`src/rtl/control_staticisor_pkg.sv`:
```
// control_staticisor_pkg: shared serial timing constants and capture FSM states
package control_staticisor_pkg;
  localparam int WORD_BITS = 32;
  localparam int LINE_BITS = 5;
  localparam int FUNC_LO = 13;
  localparam int INSTR_FUNCTION_BITS = 6;
  localparam logic [0:INSTR_FUNCTION_BITS-1] INST_HLT = 6'b001110;
  typedef enum logic [1:0] {IDLE, LINE, WAIT_F, FUNC} state_t;
endpackage

```
`src/rtl/control_staticisor_digit_counter.sv`:
```
// digit_counter: per-ready digit counter with bar-start resync; the S1 cycle reads as digit 0
module digit_counter #(
  parameter int WORD_BITS = 32,
  localparam int CW = $clog2(WORD_BITS)
) (
  input  logic          w_CLK,
  input  logic          w_RST,
  input  logic          ready,
  input  logic          w_S1,
  output logic [CW-1:0] digit
);
  localparam logic [CW-1:0] LAST = CW'(WORD_BITS - 1);
  logic [CW-1:0] cnt;
  assign digit = w_S1 ? '0 : cnt;
  always_ff @(posedge w_CLK or posedge w_RST)
    if (w_RST) cnt <= '0;
    else if (ready) cnt <= w_S1 ? CW'(1) : cnt == LAST ? '0 : cnt + 1'b1;
endmodule

```
`src/rtl/control_staticisor.sv`:
```
// control_staticisor: captures PI line/function digits serially and staticises them on the action trigger
module control_staticisor #(
  parameter int WORD_BITS = control_staticisor_pkg::WORD_BITS,
  parameter int LINE_BITS = control_staticisor_pkg::LINE_BITS,
  parameter int FUNC_LO = control_staticisor_pkg::FUNC_LO,
  parameter int INSTR_FUNCTION_BITS = control_staticisor_pkg::INSTR_FUNCTION_BITS,
  parameter logic [0:INSTR_FUNCTION_BITS-1] FST_RESET = '1
) (
  input  logic                           w_CLK,
  input  logic                           w_RST,
  input  logic                           ready,
  input  logic                           w_S1,
  input  logic                           w_INSTR_GATE,
  input  logic                           w_ACTION_TRIGGER_AUTO,
  input  logic                           w_PI,
  output logic [0:LINE_BITS-1]           b_LST,
  output logic [0:INSTR_FUNCTION_BITS-1] b_FST,
  output logic                           w_STAT_VALID
);
  import control_staticisor_pkg::*;
  localparam int CW = $clog2(WORD_BITS);
  localparam logic [CW-1:0] D_LINE_END = CW'(LINE_BITS - 1);
  localparam logic [CW-1:0] D_FUNC_LO = CW'(FUNC_LO);
  localparam logic [CW-1:0] D_FUNC_END = CW'(FUNC_LO + INSTR_FUNCTION_BITS - 1);
  logic [CW-1:0] digit;
  state_t state, state_nxt;
  logic [0:LINE_BITS-1] line_w, line_s;
  logic [0:INSTR_FUNCTION_BITS-1] func_w, func_s, func_nxt;
  logic sh_line, sh_func, done, trig_q, pending, xfer;
  digit_counter #(.WORD_BITS(WORD_BITS)) u_digit_counter (
    .w_CLK(w_CLK),
    .w_RST(w_RST),
    .ready(ready),
    .w_S1(w_S1),
    .digit(digit)
  );
  assign func_nxt = {func_w[1:INSTR_FUNCTION_BITS-1], w_PI};
  assign xfer = w_ACTION_TRIGGER_AUTO & ~trig_q & pending;
  // Digits arrive in order, so shifting in at the top lands digit 0 in bit 0.
  always_comb begin
    state_nxt = state;
    sh_line = 1'b0;
    sh_func = 1'b0;
    done = 1'b0;
    if (!w_INSTR_GATE) state_nxt = IDLE;
    else if (digit == '0) begin
      state_nxt = LINE;
      sh_line = 1'b1;
    end else if (state == LINE) begin
      sh_line = 1'b1;
      state_nxt = digit == D_LINE_END ? WAIT_F : LINE;
    end else if (state == WAIT_F) begin
      sh_func = digit == D_FUNC_LO;
      state_nxt = sh_func ? FUNC : WAIT_F;
    end else if (state == FUNC) begin
      sh_func = 1'b1;
      done = digit == D_FUNC_END;
      state_nxt = done ? IDLE : FUNC;
    end
  end
  always_ff @(posedge w_CLK or posedge w_RST)
    if (w_RST) state <= IDLE;
    else if (ready) state <= state_nxt;
  // Working registers absorb partial captures; the shadow only changes on a complete word.
  always_ff @(posedge w_CLK or posedge w_RST)
    if (w_RST) begin
      line_w <= '0;
      func_w <= '0;
      line_s <= '0;
      func_s <= FST_RESET;
      pending <= 1'b0;
      trig_q <= 1'b0;
      b_LST <= '0;
      b_FST <= FST_RESET;
      w_STAT_VALID <= 1'b0;
    end else begin
      w_STAT_VALID <= ready & xfer;
      if (ready) begin
        trig_q <= w_ACTION_TRIGGER_AUTO;
        pending <= done | (pending & ~xfer);
        if (sh_line) line_w <= {line_w[1:LINE_BITS-1], w_PI};
        if (sh_func) func_w <= func_nxt;
        if (done) begin
          line_s <= line_w;
          func_s <= func_nxt;
        end
        if (xfer) begin
          b_LST <= line_s;
          b_FST <= func_s;
        end
      end
    end
endmodule

```
`config.mk`:
```
export PLATFORM = asap7
export DESIGN_NAME = control_staticisor
export DESIGN_NICKNAME = d
export VERILOG_FILES = /design/src/rtl/control_staticisor_pkg.sv /design/src/rtl/control_staticisor_digit_counter.sv /design/src/rtl/control_staticisor.sv
export SDC_FILE = /design/constraint.sdc
export NUM_CORES = 1
export LEC_CHECK = 0
export ABC_AREA = 1
export ABC_CLOCK_PERIOD_IN_PS = 408
export BUFFER_PORTS_ARGS = -buffer_cell BUFx4_ASAP7_75t_R
export CAP_MARGIN = 5
export CORE_UTILIZATION = 64
export CORNER = TC
export DETAILED_ROUTE_END_ITERATION = 8
export HOLD_SLACK_MARGIN = 6.0
export PLACE_DENSITY = 0.86
export RECOVER_POWER = 50
export SLEW_MARGIN = 30
export SYNTH_ARGS = -nofsm -noshare
export SYNTH_HDL_FRONTEND = slang
export SYNTH_SLANG_ARGS = --single-unit
```
`constraint.sdc`:
```
# times in ps, capacitances in fF
create_clock -name w_CLK -period 408 [get_ports w_CLK]
set_clock_uncertainty 5 [all_clocks]
set_input_delay 122.4 -clock w_CLK [delete_from_list [all_inputs] [get_ports w_CLK]]
set_output_delay 122.4 -clock w_CLK [all_outputs]
set_load 5 [all_outputs]
```
==> metrics <==
unrepaired setup endpoints after global routing=no; crit path cell chain=INVx1 -> BUFx4; Worst Hold Class=flop to flop; Yosys cell types=23; Worst IR Drop VDD=1.64 mV; fmax=3430 MHz; # IOs=19; total number of vias=1839; asr flop ratio synth=100%; Critical Path Sink Type=output port; total global routing overflow=0; DR pass1 iterations=3; pwr dens=6280 nW/µm²; CP Class=flop to output port; Setup Buffers After CTS=0; Most used DFF post-synth=DFFASRHQNx1; Top delay family on crit path=flip-flops; chip height=8.97 µm; H-Tree Depth=2; CP max FO=2; min-delay src=func_w[2]; critical-path cell with the highest stage delay=DFFASRHQNx1; synth warn=1; HPWL after DPL=339 µm; LEAKAGE=25.2 nW; Die Span X=8.97 µm; worst r2r src=u_digit_counter.cnt[0]; Port Buffers=18; synth-to-layout area growth=16.0%; most frequent cells in the layout=INVx1, DFFASRHQNx1, TIEHIx1, NOR2x1, OAI21x1; residual DRC count=0; WP data required=281 ps; worst skew pair latency=52 ps; Hold EP=func_w[1]; Slew Viols, Final=0; largest net degree at the start of global routing=33; CP max stage delay=62 ps; die area=80.4 µm²; register bit count reported by yosys=42; Core Area=46.7 µm²; total CTS buffers=5; Slew HR=9.42%; layout net count=287; CP startpoint kind=flop; CTS tree=built; DRT Wirelength=418 µm; reg-to-reg slack, setup=120 ps; final core utilization=77.3%; total negative slack=0 ps; vias per cell=5.56; global-route wire length before repair=744 µm; setup violators final=0; Mapped Cells=219; Final GP Congestion=0.548; Buf/Inv on CP=2; Final period util=71.4%; total track usage=7.25%; Reg2Reg Depth=8; number of global-route vias before repair=1727; Starting Density=66.6%; row count=25; Slew @ Worst Pin=290 ps; wire per inst=1.26 µm; n_diodes=0; Mapped Area=31.1 µm²; clk root buf=BUFx2; DRT iter0 DRCs=17; Antenna Nets Post-Route=0; number of max-cap violations=0; clock buffer depth=2; syn avg cell area=0.142 µm²; share of cells above drive strength 1=16.4%; Reg-to-Reg End=line_s[3]; run status=completed; Post-CTS Hold Fix Bufs=0; Data arrival, critical path=164 ps; Hold Path Cell Cnt=1; Seq/Total Area, Yosys=51.2%; Resize count post-CTS=0; Clock Sinks=42; Worst-path clk slew=36 ps; final hold vios=0; post-route minimum period=291 ps
synth_stat cells, drive strengths merged (2+ instances only):
cell type | number | share of area [%]
BUF | 8 | 3.0
OAI21 | 24 | 9.0
AO21 | 23 | 6.5
INV | 45 | 6.5
NOR2 | 32 | 9.6
AND3 | 2 | 0.56
DFFASRHQN | 42 | 51
AOI21 | 4 | 1.5
OA21 | 7 | 2.3
NAND2 | 23 | 6.7
OR3 | 2 | 0.56
metal layers:
metal	vias to the layer above	GRT usage, %	wire length (µm)
M6	0	0	0
M4	11	2.78	39
M7	-	0	0
M5	0	1.81	11
M1	751	-	-
M2	998	17.6	161
M3	79	13.6	205
logic make-up (layout without fill, tap and decap cells):
family                 count (synthesis)  count (layout)  synth area share [%]
AO/OA/AOI/OAI                         61              61                  20.7
buffers and inverters                 53              74                  9.52
flip-flops                            42              42                  51.2
other                                  1              42                 0.141
AND/OR/NAND/NOR                       62              62                  18.4
how the worst max path moves through the flow:
stage / start / to / slack, ps / depth (start not counted)
after floorplan: w_S1 / func_w[1] / 93 / 8
after CTS: b_LST[4] / b_LST[4] / 114 / 2
after global placement: w_S1 / func_w[2] / 61 / 7
after detailed placement: w_S1 / func_w[4] / 57 / 7
final: b_LST[4] / b_LST[4] / 117 / 2
after global routing: b_LST[4] / b_LST[4] / 108 / 2
power breakdown:
| group | internal [mW] | switching (mW) |
|---|---|---|
| clock | 0.0183 | 0.0362 |
| combinational | 0.0189 | 0.0381 |
| sequential | 0.104 | 0.0109 |
| total | 0.141 | 0.0852 |
state kept, by name, summed over array words and instances (netlist names):
name,flops
state,2
func_w,5
w_STAT_VALID,1
line_s,5
pending,1
line_w,5
b_FST,6
u_digit_counter.cnt,5
b_LST,5
trig_q,1
func_s,6
layout make-up:
type / count / area, µm²
Clock buffer: 7 / 0.510
Clock inverter: 1 / 0.0729
Fill cell: 237 / 10.6
Inverter: 45 / 2.03
Multi-Input combinational cell: 123 / 12.2
Sequential cell: 42 / 15.9
Tap cell: 50 / 1.46
Tie cell: 42 / 1.84
Timing Repair Buffer: 21 / 2.08
through the flow:
stage	std cells	power, mW	hold slack [ps]	setup slack, ps	area [µm²]
4_1_cts	331	0.228	44.5	114	36.1
2_1_floorplan	260	0.169	49.7	93.1	32.9
3_3_place_gp	323	0.174	50.1	61.2	35.5
3_5_place_dp	323	0.175	51.3	57.2	35.5
6_report	331	0.226	44.1	117	36.1
5_1_grt	331	0.236	45.9	108	36.1
(Power assumes the default switching activity.)
